<file path="src/rtl/emergency_pkg.sv">
// Shared types and constants for the emergency subsystem: alarm FSM states,
// source priority indices and default timing.
package emergency_pkg;

  typedef enum logic [1:0] {
    IDLE     = 2'd0,
    ALARM    = 2'd1,
    SILENCED = 2'd2
  } alarm_state_t;

  localparam int SRC_SMOKE     = 0;
  localparam int SRC_PANIC     = 1;
  localparam int SRC_GAS       = 2;
  localparam int SRC_INTRUSION = 3;

  localparam int N_SRC_DEF         = 4;
  localparam int TICK_DIV_DEF      = 5_000_000;
  localparam int SILENCE_TICKS_DEF = 300;

endpackage

</file>
<file path="src/rtl/alarm_arbiter_if.sv">
// Request/button inputs and buzzer/LED outputs of the alarm arbiter.
interface alarm_arbiter_if #(
  parameter int N_SRC = 4
) ();
  localparam int SRC_W = (N_SRC > 1) ? $clog2(N_SRC) : 1;

  logic [N_SRC-1:0] src_req;
  logic             btn_silence;
  logic             btn_clear;
  logic             buzzer;
  logic             led_alert;
  logic             alarm_active;
  logic [SRC_W-1:0] active_src;

  modport master (
    output src_req, btn_silence, btn_clear,
    input  buzzer, led_alert, alarm_active, active_src
  );

  modport slave (
    input  src_req, btn_silence, btn_clear,
    output buzzer, led_alert, alarm_active, active_src
  );
endinterface

</file>
<file path="src/rtl/alarm_tick_gen.sv">
// Free-running prescaler; tick is high for the one cycle in which the count
// wraps from TICK_DIV-1 back to 0.
module alarm_tick_gen
  import emergency_pkg::*;
#(
  parameter int TICK_DIV = TICK_DIV_DEF
) (
  input  logic clk,
  input  logic reset,
  output logic tick
);
  localparam int CNT_W = (TICK_DIV > 1) ? $clog2(TICK_DIV) : 1;

  logic [CNT_W-1:0] cnt_q, cnt_d;

  always_comb begin
    tick  = (cnt_q == CNT_W'(TICK_DIV - 1));
    cnt_d = tick ? '0 : cnt_q + 1'b1;
  end

  always_ff @(posedge clk or posedge reset) begin
    if (reset) cnt_q <= '0;
    else       cnt_q <= cnt_d;
  end
endmodule

</file>
<file path="src/rtl/alarm_arbiter.sv">
// Arbitrates the shared active-low buzzer and alert LED between latched alarm
// sources, with per-source cadence, timed silence and clear.
module alarm_arbiter
  import emergency_pkg::*;
#(
  parameter int N_SRC         = N_SRC_DEF,
  parameter int TICK_DIV      = TICK_DIV_DEF,
  parameter int SILENCE_TICKS = SILENCE_TICKS_DEF
) (
  input  logic           clk,
  input  logic           reset,
  alarm_arbiter_if.slave bus
);
  localparam int SRC_W = (N_SRC > 1) ? $clog2(N_SRC) : 1;
  localparam int SIL_W = $clog2(SILENCE_TICKS + 1);

  logic                 tick;
  logic [N_SRC-1:0]     src_prev_q, pending_q, pending_d, rise_src;
  logic                 sil_prev_q, clr_prev_q, sil_rise, clr_rise, preempt;
  alarm_state_t         state_q, state_d;
  logic [SRC_W-1:0]     owner_q, owner_d;
  logic [2:0]           phase_q, phase_d;
  logic [SIL_W-1:0]     sil_cnt_q, sil_cnt_d;
  logic                 buzzer_q, buzzer_d, led_q, led_d, active_q, active_d;
  logic [SRC_W-1:0]     active_src_q, active_src_d;
  logic                 buz_on;
  int                   owner_i;

  alarm_tick_gen #(.TICK_DIV(TICK_DIV)) u_tick (
    .clk   (clk),
    .reset (reset),
    .tick  (tick)
  );

  // Clear masks first so a same-cycle new edge is never lost.
  always_comb begin
    rise_src  = bus.src_req & ~src_prev_q;
    sil_rise  = bus.btn_silence & ~sil_prev_q;
    clr_rise  = bus.btn_clear & ~clr_prev_q;
    pending_d = (clr_rise ? (pending_q & bus.src_req) : pending_q) | rise_src;
    owner_d   = '0;
    for (int i = N_SRC - 1; i >= 0; i--) begin
      if (pending_d[i]) owner_d = SRC_W'(i);
    end
    preempt = 1'b0;
    for (int i = 0; i < N_SRC; i++) begin
      if (rise_src[i] && (SRC_W'(i) < owner_q)) preempt = 1'b1;
    end
  end

  always_comb begin
    state_d   = state_q;
    sil_cnt_d = sil_cnt_q;
    if (pending_d == '0) begin
      state_d   = IDLE;
      sil_cnt_d = '0;
    end else begin
      case (state_q)
        IDLE:  state_d = ALARM;
        ALARM: begin
          if (sil_rise) begin
            state_d   = SILENCED;
            sil_cnt_d = SIL_W'(SILENCE_TICKS);
          end
        end
        SILENCED: begin
          if (preempt) begin
            state_d = ALARM;
          end else if (tick) begin
            if (sil_cnt_q <= SIL_W'(1)) begin
              state_d   = ALARM;
              sil_cnt_d = '0;
            end else begin
              sil_cnt_d = sil_cnt_q - 1'b1;
            end
          end
        end
        default: state_d = IDLE;
      endcase
    end

    phase_d = phase_q;
    if (state_d == IDLE) phase_d = '0;
    else if ((owner_d != owner_q) || (state_d == ALARM && state_q != ALARM)) phase_d = '0;
    else if (tick) phase_d = phase_q + 3'd1;
  end

  // Outputs are decoded from the registered state, so they trail it by a cycle.
  always_comb begin
    owner_i = int'(owner_q);
    buz_on  = 1'b0;
    if (state_q == ALARM) begin
      if (owner_i == 0)      buz_on = 1'b1;
      else if (owner_i == 1) buz_on = ~phase_q[0];
      else if (owner_i == 2) buz_on = (phase_q < 3'd4);
      else                   buz_on = (phase_q == 3'd0);
    end
    buzzer_d     = ~buz_on;
    led_d        = ~((state_q != IDLE) && !phase_q[1]);
    active_d     = (state_q != IDLE);
    active_src_d = owner_q;
  end

  always_ff @(posedge clk or posedge reset) begin
    if (reset) begin
      src_prev_q   <= '0;
      sil_prev_q   <= 1'b0;
      clr_prev_q   <= 1'b0;
      pending_q    <= '0;
      state_q      <= IDLE;
      owner_q      <= '0;
      phase_q      <= '0;
      sil_cnt_q    <= '0;
      buzzer_q     <= 1'b1;
      led_q        <= 1'b1;
      active_q     <= 1'b0;
      active_src_q <= '0;
    end else begin
      src_prev_q   <= bus.src_req;
      sil_prev_q   <= bus.btn_silence;
      clr_prev_q   <= bus.btn_clear;
      pending_q    <= pending_d;
      state_q      <= state_d;
      owner_q      <= owner_d;
      phase_q      <= phase_d;
      sil_cnt_q    <= sil_cnt_d;
      buzzer_q     <= buzzer_d;
      led_q        <= led_d;
      active_q     <= active_d;
      active_src_q <= active_src_d;
    end
  end

  assign bus.buzzer       = buzzer_q;
  assign bus.led_alert    = led_q;
  assign bus.alarm_active = active_q;
  assign bus.active_src   = active_src_q;
endmodule

</file>
<file path="src/flat_wrapper.sv">
// flat-port wrapper written by rule: the top's interface ports become plain ports
module alarm_arbiter_flat import emergency_pkg::*;
#(
  parameter int N_SRC         = N_SRC_DEF,
  parameter int TICK_DIV      = TICK_DIV_DEF,
  parameter int SILENCE_TICKS = SILENCE_TICKS_DEF
)
  (clk, reset, bus_src_req, bus_btn_silence, bus_btn_clear, bus_buzzer, bus_led_alert, bus_alarm_active, bus_active_src);
  alarm_arbiter_if #(.N_SRC(N_SRC)) bus_i ();
  input  logic clk;
  input  logic reset;
  input wire logic [$bits(bus_i.src_req)-1:0] bus_src_req;
  input wire logic [$bits(bus_i.btn_silence)-1:0] bus_btn_silence;
  input wire logic [$bits(bus_i.btn_clear)-1:0] bus_btn_clear;
  output wire logic [$bits(bus_i.buzzer)-1:0] bus_buzzer;
  output wire logic [$bits(bus_i.led_alert)-1:0] bus_led_alert;
  output wire logic [$bits(bus_i.alarm_active)-1:0] bus_alarm_active;
  output wire logic [$bits(bus_i.active_src)-1:0] bus_active_src;
  assign bus_i.src_req = bus_src_req;
  assign bus_i.btn_silence = bus_btn_silence;
  assign bus_i.btn_clear = bus_btn_clear;
  assign bus_buzzer = bus_i.buzzer;
  assign bus_led_alert = bus_i.led_alert;
  assign bus_alarm_active = bus_i.alarm_active;
  assign bus_active_src = bus_i.active_src;
  alarm_arbiter #(.N_SRC(N_SRC), .TICK_DIV(TICK_DIV), .SILENCE_TICKS(SILENCE_TICKS)) u_core (.clk(clk), .reset(reset), .bus(bus_i));
endmodule
</file>
<file path="config.mk">
export PLATFORM = ihp-sg13g2
export DESIGN_NAME = alarm_arbiter_flat
export DESIGN_NICKNAME = d
export VERILOG_FILES = /design/src/rtl/emergency_pkg.sv /design/src/rtl/alarm_arbiter_if.sv /design/src/rtl/alarm_tick_gen.sv /design/src/rtl/alarm_arbiter.sv /design/src/flat_wrapper.sv
export SDC_FILE = /design/constraint.sdc
export NUM_CORES = 1
export LEC_CHECK = 0
export ABC_AREA = 1
export BUFFER_PORTS_ARGS = -buffer_cell sg13g2_buf_2
export CAP_MARGIN = 20
export CORE_MARGIN = 20
export CORE_UTILIZATION = 49
export DETAILED_ROUTE_END_ITERATION = 10
export GPL_ROUTABILITY_DRIVEN = 1
export PLACE_DENSITY = 0.75
export SETUP_SLACK_MARGIN = 0.5
export SYNTH_ARGS = -nofsm -noshare
export SYNTH_HDL_FRONTEND = slang
export SYNTH_SLANG_ARGS = --single-unit
export TNS_END_PERCENT = 5
</file>
<file path="constraint.sdc">
create_clock -name clk -period 4.7 [get_ports clk]
set_input_delay 0.705 -clock clk [delete_from_list [all_inputs] [get_ports clk]]
set_output_delay 0.705 -clock clk [all_outputs]
set_load 0.02 [all_outputs]
</file>
-- Word-level counts from Yosys, hierarchy flattened
Index checks and enable logic that the tools add are counted.
- bits in read-only memories: 0
- RAM bits: 0
- output and inout port bits: 5
- input port bits: 8
- bits in latches: 0
- bits in registers: 54
- memories: 0
- word-level logic and storage cells: 87
- eq/ne operators: 11
- divide/modulo/power cells: 0
- $add $sub $neg: 3
- bitwise logic cells: 11
- order comparisons: 5
- multipliers: 0
- shift-type cells: 0
- multiplexer cells: 28
- reductions and logical operators: 16
- operator list (operator ; count):
    $mux W9 ; 5
    $add A23 B1 Y23 const B ; 1
    $eq A23 B23 Y1 const B ; 1
    $mux W23 ; 1
    $mux W2 ; 9
    $pmux W9 S2 ; 1
    $le A9 B1 Y1 const B ; 1
    $mux W3 ; 3
    $sub A9 B1 Y9 const B ; 1
    $and A4 B4 Y4 ; 2
    $mux W1 ; 7
    $eq A2 B2 Y1 const B ; 3
    $logic_not A2 Y1 ; 3
    $ne A3 B1 Y1 const B ; 2
    $pmux W2 S3 ; 1
    $reduce_bool A3 Y1 ; 2
    $logic_and A1 B1 Y1 ; 5
    $not A1 Y1 ; 5
    $eq A2 B1 Y1 const B ; 2
    $logic_not A4 Y1 ; 1
    $lt A1 B2 Y1 const A ; 2
    $mux W4 ; 1
    $not A4 Y4 ; 1
    $or A4 B4 Y4 ; 1
    other kinds (12) ; 13

-- Longest topological paths before layout
Gate-level depths: netlist (run 1).
- depth in word-level cells: 14
- mapped depth: 16
- depth with buffers taken out: 16

-- Modules after synthesis
From an unflattened synthesis (run 1), not the netlist that was laid out.
- cell total of the unflattened synthesis: 283
- area total of the unflattened synthesis: 4610.4 um^2
- modules (own cells, without submodules) (module ; cells an instance ; area an instance (um^2) ; times used ; seq. area each (um^2)):
    alarm_arbiter ; 185 ; 2777.8 ; 1 ; 1518.7
    alarm_tick_gen ; 98 ; 1832.5 ; 1 ; 1126.7

-- Least setup slack after synthesis (run 1)
OpenSTA, ideal clock, no wires.
- kind: input port to flip-flop
- start: in bus_btn_clear
- end: reg u_core.sil_cnt_q[0]
- path buffers: 0
- data arrival time: 1874 ps
- stages: 16
- setup slack: 2699 ps
- data required time: 4573 ps
- setup time: 127 ps
- cells stage by stage: inv_1 nor2_1 nand2_1 a21oi_1 inv_1 nor2_1 inv_1 nor2_1 nor2_1 nand2_1 inv_1 nor2_1 inv_1 nor2_1 inv_1 o21ai_1
- cells in the longest elaborated chain, start to end: 6
- elaborated cells between the ends (all ways): 10
- classes of those cells: eq/ne (3); mux (2); bitwise (2); reduce/logical (3)
- RTL lines (element ; line ; text):
    from (decl) ; flat_wrapper.sv:14 ; input wire logic [$bits(bus_i.btn_clear)-1:0] bus_btn_clear;
    $and A1 B1 Y1 * ; alarm_arbiter.sv:39 ; clr_rise = bus.btn_clear & ~clr_prev_q;
    $mux W4 * ; alarm_arbiter.sv:40 ; pending_d = (clr_rise ? (pending_q & bus.src_req) : pending_q) | rise_src;
    $or A4 B4 Y4 * ; alarm_arbiter.sv:40 ;
    via u_core.pending_d[1] ; alarm_arbiter.sv:18 ; logic [N_SRC-1:0] src_prev_q, pending_q, pending_d, rise_src;
    $logic_not A4 Y1 * ; alarm_arbiter.sv:54 ; if (pending_d == '0) begin
    $ne A3 B1 Y1 (no source line) (tied with other cells) ; - ;
    $reduce_and A4 Y1 (no source line) ; - ;
    to (signal assigned) ; alarm_arbiter.sv:126 ; sil_cnt_q <= sil_cnt_d;
    to (decl) ; alarm_arbiter.sv:23 ; logic [SIL_W-1:0] sil_cnt_q, sil_cnt_d;
The timed path passes the listed nets; every way through them passes the cells marked *.
A chain may end at the register's enable or synchronous reset.

-- Final worst setup path (run 1)
- start: in bus_btn_clear
- end: reg u_core.sil_cnt_q[7]
Same word-level chain as after synthesis.

==> results of run 1 <==
[cell usage after synthesis, types with 2 or more instances]
| cell | n | share of area |
|---|---|---|
| nand2_1 | 25 | 0.041 |
| a21o_1 | 4 | 0.011 |
| and2_1 | 3 | 0.0061 |
| xnor2_1 | 13 | 0.042 |
| nor2_1 | 33 | 0.054 |
| nand4_1 | 4 | 0.0097 |
| o21ai_1 | 16 | 0.032 |
| dfrbpq_1 | 54 | 0.59 |
| nand2b_1 | 2 | 0.0041 |
| nor3_2 | 4 | 0.015 |
| a21oi_1 | 16 | 0.032 |
| nand3_1 | 10 | 0.020 |
| a22oi_1 | 4 | 0.0097 |
| nor2b_1 | 8 | 0.016 |
| inv_1 | 50 | 0.061 |
| xor2_1 | 5 | 0.016 |
| nor3_1 | 10 | 0.020 |
[logic make-up (layout without fill, tap and decap cells)]
logic type | Yosys count | in the layout
and+or+nand+nor | 104 | 104
buffers and inverters | 51 | 81
xor gates and xnor gates | 18 | 18
AOI/OAI and AO/OA | 41 | 41
DFF | 54 | 54
[cell type report]
cell class,instances,area (µm²),share of cell area
Multi-Input combinational cell,163,1546,0.3240
Clock buffer,9,130.6,0.02738
Inverter,50,272.2,0.05703
Sequential cell,54,2645,0.5544
Timing Repair Buffer,20,166.9,0.03498
Clock inverter,2,10.89,0.002281
[power groups by stage]
stage / clock [mW] / combinational (mW) / sequential [mW]
detailed placement: 0 / 0.104 / 0.690
global placement: 0 / 0.102 / 0.691
global route: 0.182 / 0.116 / 0.684
floorplan: 0 / 0.0753 / 0.688
finish: 0.161 / 0.103 / 0.683
CTS: 0.166 / 0.104 / 0.683
[metal layers]
layer,up-vias,GRT usage,share of wire
Metal3,19,0.07468,0.41
Metal4,0,0,0.013
Metal5,-,0,0
Metal1,963,-,-
Metal2,686,0.1205,0.58
[state kept, by name, summed over array words and instances, names as in the netlist]
signal	flops
u_core.src_prev_q	4
u_core.bus.alarm_active	1
u_core.clr_prev_q	1
u_core.bus.led_alert	1
u_core.state_q	2
u_core.sil_cnt_q	9
u_core.sil_prev_q	1
u_core.active_src_d	2
u_core.bus.buzzer	1
u_core.pending_q	4
u_core.phase_q	3
u_core.bus.active_src	2
u_core.u_tick.cnt_q	23
[per-stage QoR]
| step | power, mW | hold WS, ps | area [µm²] | worst slack, ps |
|---|---|---|---|---|
| CTS | 0.9526 | 251.2 | 4772 | 2548 |
| floorplan | 0.7634 | 221.1 | 4471 | 2699 |
| detailed placement | 0.7938 | 238.0 | 4630 | 2281 |
| global placement | 0.7926 | 241.3 | 4630 | 2499 |
| finish | 0.9463 | 248.8 | 4772 | 2545 |
| global route | 0.9829 | 265.1 | 4772 | 2333 |
[critical path, cell delays in order]
cell     delay (ps)
buf_2            50
inv_1            30
nor2_1          130
nand2_1          80
a21oi_1         100
inv_1            60
nor2_1           80
inv_1            80
nor2_1          130
nor2_1           60
nand2_1          90
inv_1           130
nor2_1          150
inv_1           130
nor2_1           80
inv_1            70
o21ai_1          90
[path summary, 6_finish.rpt]
check | startpoint | endpoint | slack, ps | depth (start not counted)
setup / recovery | bus_btn_clear | u_core.sil_cnt_q[7] | 2540 | 17
hold / removal | u_core.active_src_d[0] | u_core.bus.active_src[0] | 250 | 0
setup reg to reg | u_core.u_tick.cnt_q[0] | u_core.u_tick.cnt_q[20] | 2690 | 10
hold reg to reg | u_core.active_src_d[0] | u_core.bus.active_src[0] | 250 | 0
max in group asynchronous | reset | u_core.clr_prev_q | 3460 | 4
min in group asynchronous | reset | u_core.bus.buzzer | 730 | 2
[placed cells by master (no fill, tap or decap), types with 5 or more instances in the layout]
cell type and count:
inv_1 52, nor3_1 10, buf_2 12, xnor2_1 13, a21oi_1 16, nor2_1 33
nand2_1 25, nor2b_1 8, o21ai_1 16, xor2_1 5, buf_4 9, buf_1 8
dfrbpq_1 54, nand3_1 10
==> summary.txt, run 1 <==
Timing
  • Fin crit period: 2155 ps
  • TNS Setup: 0 ps
  • Final worst path period share: 0.4586
  • Highest clock rate: 464.0 MHz
  • Endpoints failing hold: 0
  • Normalized max-slew margin: 0.8900
  • Max-fanout violation count: 0
  • Max-slew violation count: 0
  • Endpoints failing setup: 0
  • Unrepaired setup endpoints after global routing: no
  • Worst-Margin Slew: 275.9 ps
  • Clock skew: 3.181 ps

Power
  • Net Sw Power: 0.1679 mW
  • Sw frac: 0.1774
  • Combinational share of power: 0.108
  • Clock power frac: 0.170
  • Leakage power: 259.8 nW
  • Peak supply drop: 1.251 mV
  • Sequential power share: 0.722
  • Internal Pwr Total: 0.7782 mW
  • P per Cell Area: 198.3 nW/µm²

Yosys
  • Syn_nets: 276
  • Multiplexer area fraction after synthesis: 0
  • Synthesized area per cell: 16.68 µm²
  • Simple-gate portion of the synthesized area: 0.1981
  • Post-synthesis xor/xnor area fraction: 0.05844
  • Top FF cell, synth: dfrbpq_1
  • Post-synth cell types: 24
  • Area of the mapped netlist: 4471 µm²
  • Mapped Cells: 268
  • Seq/Total Area, Yosys: 0.5917
  • Largest family of logic cells by synthesized area: simple AND/OR/NAND/NOR gates
  • YS warnings: 1
  • Compound-Gate Fraction of Synth Area: 0.08925
  • Total of flip-flops plus latches after synthesis: 54

Worst setup path
  • Worst-path fanout max: 8
  • Critical Path AT: 2260 ps
  • Worst EP required: 4800 ps
  • Crit Path Class: input pin to register
  • CP Capture Type: register
  • CP startpoint kind: input pin

Placed design
  • Post-Place Cells: 287
  • IO buf count: 12
  • Routability cong.: 0.4722
  • DP Wirelength: 4528 µm

Layout
  • Fillers: 469
  • Area Growth Syn to Fin: 6.737%
  • Diodes inserted: 0
  • Share of cells above drive strength 1: 0.08725
  • Fin util: 0.5535
  • Final cell count without fillers: 298
  • Final nets: 306

Global route
  • GR Overflow Total: 0
  • Gr usage total: 0.04743
  • Antenna violations before repair: 0
  • Largest net degree at the start of global routing: 9
  • First-pass GRT wire length: 9518 µm
  • Number of global-route vias before repair: 1690

Detailed routing
  • DR vias/cell: 5.597
  • Total Wirelength: 5745 µm
  • Router iterations before antenna repair: 4
  • Detail Route Antenna Nets: 0
  • Wire length on Metal2: 3337 µm
  • Metal3 wire length: 2334 µm
  • Vias: 1668
  • WL per Instance: 19.28 µm
  • Metal4 Wirelength: 73 µm
  • # DRC: 0
  • DRT iter0 DRCs: 79

Floorplanning
  • Die Y: 135.5 µm
  • Core Area: 8622 µm²
  • Ports: 13
  • Die area: 18370 µm²
  • Starting Density: 0.5185
  • Well tap count: 0
  • # rows: 24
  • Die Wd: 135.5 µm

CTS
  • CTS buffer count: 9
  • Clock sink total: 54
  • Skew-Pair Late Insertion Delay: 230 ps
  • Hold Buf Count CTS: 0
  • CTS resizes: 0
  • Post CTS Setup Buffer Count: 0
  • Clock slew at reported path FFs: 50 ps
  • TritonCTS clock tree: built
  • Htree depth: 3
  • Root buf cell: buf_4
  • Max clock buf depth: 2

Status
  • Status: finished, final reports clean

Min path
  • Worst min path class: register to register

Flow run
  • Max-cap violation count: 0
No activity file was read; power rests on OpenSTA's default activity.
==> inputs of run 2 (changes only) <==
Clock period 4.7 ns to 2.2 ns, I/O delays scaled along.
==> run 2 against run 1 <==
- clock-buffer cell count is the same
- clock skew grew 0.62 ps
- non-clock buffer count grew 14
- critical endpoint is now u_core.phase_q[1]
- die area is the same
==> summary.txt, run 2 (synthesis results as in run 1) <==
Status
  • Status: finished, final reports clean

Detailed routing
  • Vias: 1774
  • DR vias/cell: 5.686
  • WL per Instance: 19.20 µm
  • DRT iter0 DRCs: 67
  • # DRC: 0
  • Total Wirelength: 5990 µm
  • Detail Route Antenna Nets: 0
  • Router iterations before antenna repair: 4

Timing
  • Clock skew: 3.802 ps
  • Worst-Margin Slew: 253.5 ps
  • Endpoints failing hold: 0
  • Highest clock rate: 632.9 MHz
  • Normalized max-slew margin: 0.8989
  • Max-slew violation count: 0
  • TNS Setup: 0 ps
  • Endpoints failing setup: 0
  • Unrepaired setup endpoints after global routing: yes
  • Final worst path period share: 0.7182
  • Fin crit period: 1580 ps
  • Worst hold margin: 192.5 ps
  • Max-fanout violation count: 0

CTS
  • Skew-Pair Late Insertion Delay: 230 ps
  • Root buf cell: buf_4
  • Clock sink total: 54
  • Htree depth: 3
  • Hold Buf Count CTS: 0
  • Clock slew at reported path FFs: 50 ps
  • CTS buffer count: 9
  • TritonCTS clock tree: built
  • Max clock buf depth: 2

Placed design
  • DP Wirelength: 4692 µm
  • Routability cong.: 0.4725
  • Post-Place Cells: 289
  • IO buf count: 12
  • Dpl cell area: 4648 µm²

Power
  • Leakage power: 254.5 nW
  • Total Power: 2.025 mW
  • Net Sw Power: 0.3602 mW
  • P per Cell Area: 413.9 nW/µm²
  • Sw frac: 0.1778
  • Clock power frac: 0.169
  • Peak supply drop: 2.623 mV
  • Internal Pwr Total: 1.665 mW
  • Combinational share of power: 0.110
  • Sequential power share: 0.721

Min path
  • Hold path start: bus_src_req[1]
  • Worst min path class: input pin to register

Global route
  • Gr usage total: 0.04940
  • Antenna violations before repair: 0
  • Largest net degree at the start of global routing: 9
  • Number of global-route vias before repair: 1778
  • GR Overflow Total: 0
  • First-pass GRT wire length: 10170 µm

Layout
  • Area Growth Syn to Fin: 9.456%
  • Final cell count without fillers: 312
  • Final instance area: 4893 µm²
  • Most frequent cells in the layout: dfrbpq_1 (52), inv_1 (51), nor2_1 (31)
  • Diodes inserted: 0
  • Most common cell after layout, fill and taps aside: dfrbpq_1
  • Share of cells above drive strength 1: 0.1090
  • Top flop regs: u_core.u_tick.cnt_q x23, u_core.sil_cnt_q x9
  • Final nets: 320
  • Largest Register: u_core.u_tick.cnt_q
  • Largest register FFs: 23

Worst setup path
  • CP Capture Type: register
  • Reg2reg setup slack: 620 ps
  • Reg2Reg Capture Point: u_core.phase_q[1]
  • R2r startpoint: u_core.u_tick.cnt_q[1]
  • Worst EP required: 2320 ps
  • CP startpoint kind: register
  • Critical Path Source: u_core.u_tick.cnt_q[1]
  • Reg2reg path depth: 13
  • Crit Path Class: register to register
  • CP Capture Point: u_core.phase_q[1]
  • Critical Path AT: 1700 ps
  • Worst-path fanout max: 7

Floorplanning
  • Die area: 18370 µm²
  • Ports: 13
  • Die Wd: 135.5 µm
  • Die Y: 135.5 µm
  • Starting Density: 0.5185
  • Core Area: 8622 µm²
  • # rows: 24
  • Well tap count: 0

Flow run
  • Max-cap violation count: 0
## run 2: worst min-delay path by stage
stage | to | slack, ps | depth (start not counted)
4_1_cts | u_core.src_prev_q[1] | 180 | 1
5_1_grt | u_core.src_prev_q[1] | 170 | 1
3_3_place_gp | u_core.bus.active_src[0] | 240 | 0
2_1_floorplan | u_core.bus.active_src[0] | 220 | 0
6_report | u_core.src_prev_q[1] | 190 | 1
3_5_place_dp | u_core.bus.active_src[0] | 240 | 0
## run 2: power by group through the flow
stage / Combinational, mW / Sequential [mW] / Clock, mW
3_3_place_gp: 0.218 / 1.47 / 0
3_5_place_dp: 0.223 / 1.48 / 0
4_1_cts: 0.223 / 1.46 / 0.353
2_1_floorplan: 0.161 / 1.47 / 0
6_report: 0.222 / 1.46 / 0.342
5_1_grt: 0.252 / 1.46 / 0.385
## run 2: worst max-delay path: stages (launching register included)
cell	delay, ps
dfrbpq_2	200
nand2_2	70
nor3_2	130
buf_1	120
nand2_1	90
nor2b_2	100
and2_1	140
buf_1	170
nand2_1	100
nand2_1	50
a21o_1	120
o21ai_1	60
nand2_1	80
nor2_1	40
## run 2: layer usage
layer	share of wire	vias up	GRT usage	wire length (µm)
Metal3	0.39	24	0.06995	2334
Metal5	0	-	0	0
Metal1	-	995	-	-
Metal4	0.019	0	0	116
Metal2	0.59	755	0.1359	3539
## run 2: what timing repair did
item | CTS | global route
gates resized for setup | 0 | 6
setup buffers | 6 | 6
gates cloned | 0 | 0
endpoints found under the setup margin | 7 | 16
pin swaps | 5 | 8
## run 2: per-stage QoR
stage                     utilization  setup slack [ps]
after global placement         0.5391             244.8
after CTS                      0.5606             504.5
after global routing           0.5676             423.1
after detailed placement       0.5391             206.4
final                          0.5676             619.9
after floorplan                     -             507.2
## run 2: area by class of cell
class,instances,area (µm²)
fillers,465,3729
flip-flops and latches,54,2649
multi-input cells,163,1557
inverters,50,274.0
repair buffers,34,272.2
clock buffers,9,130.6
clock inverters,2,10.89
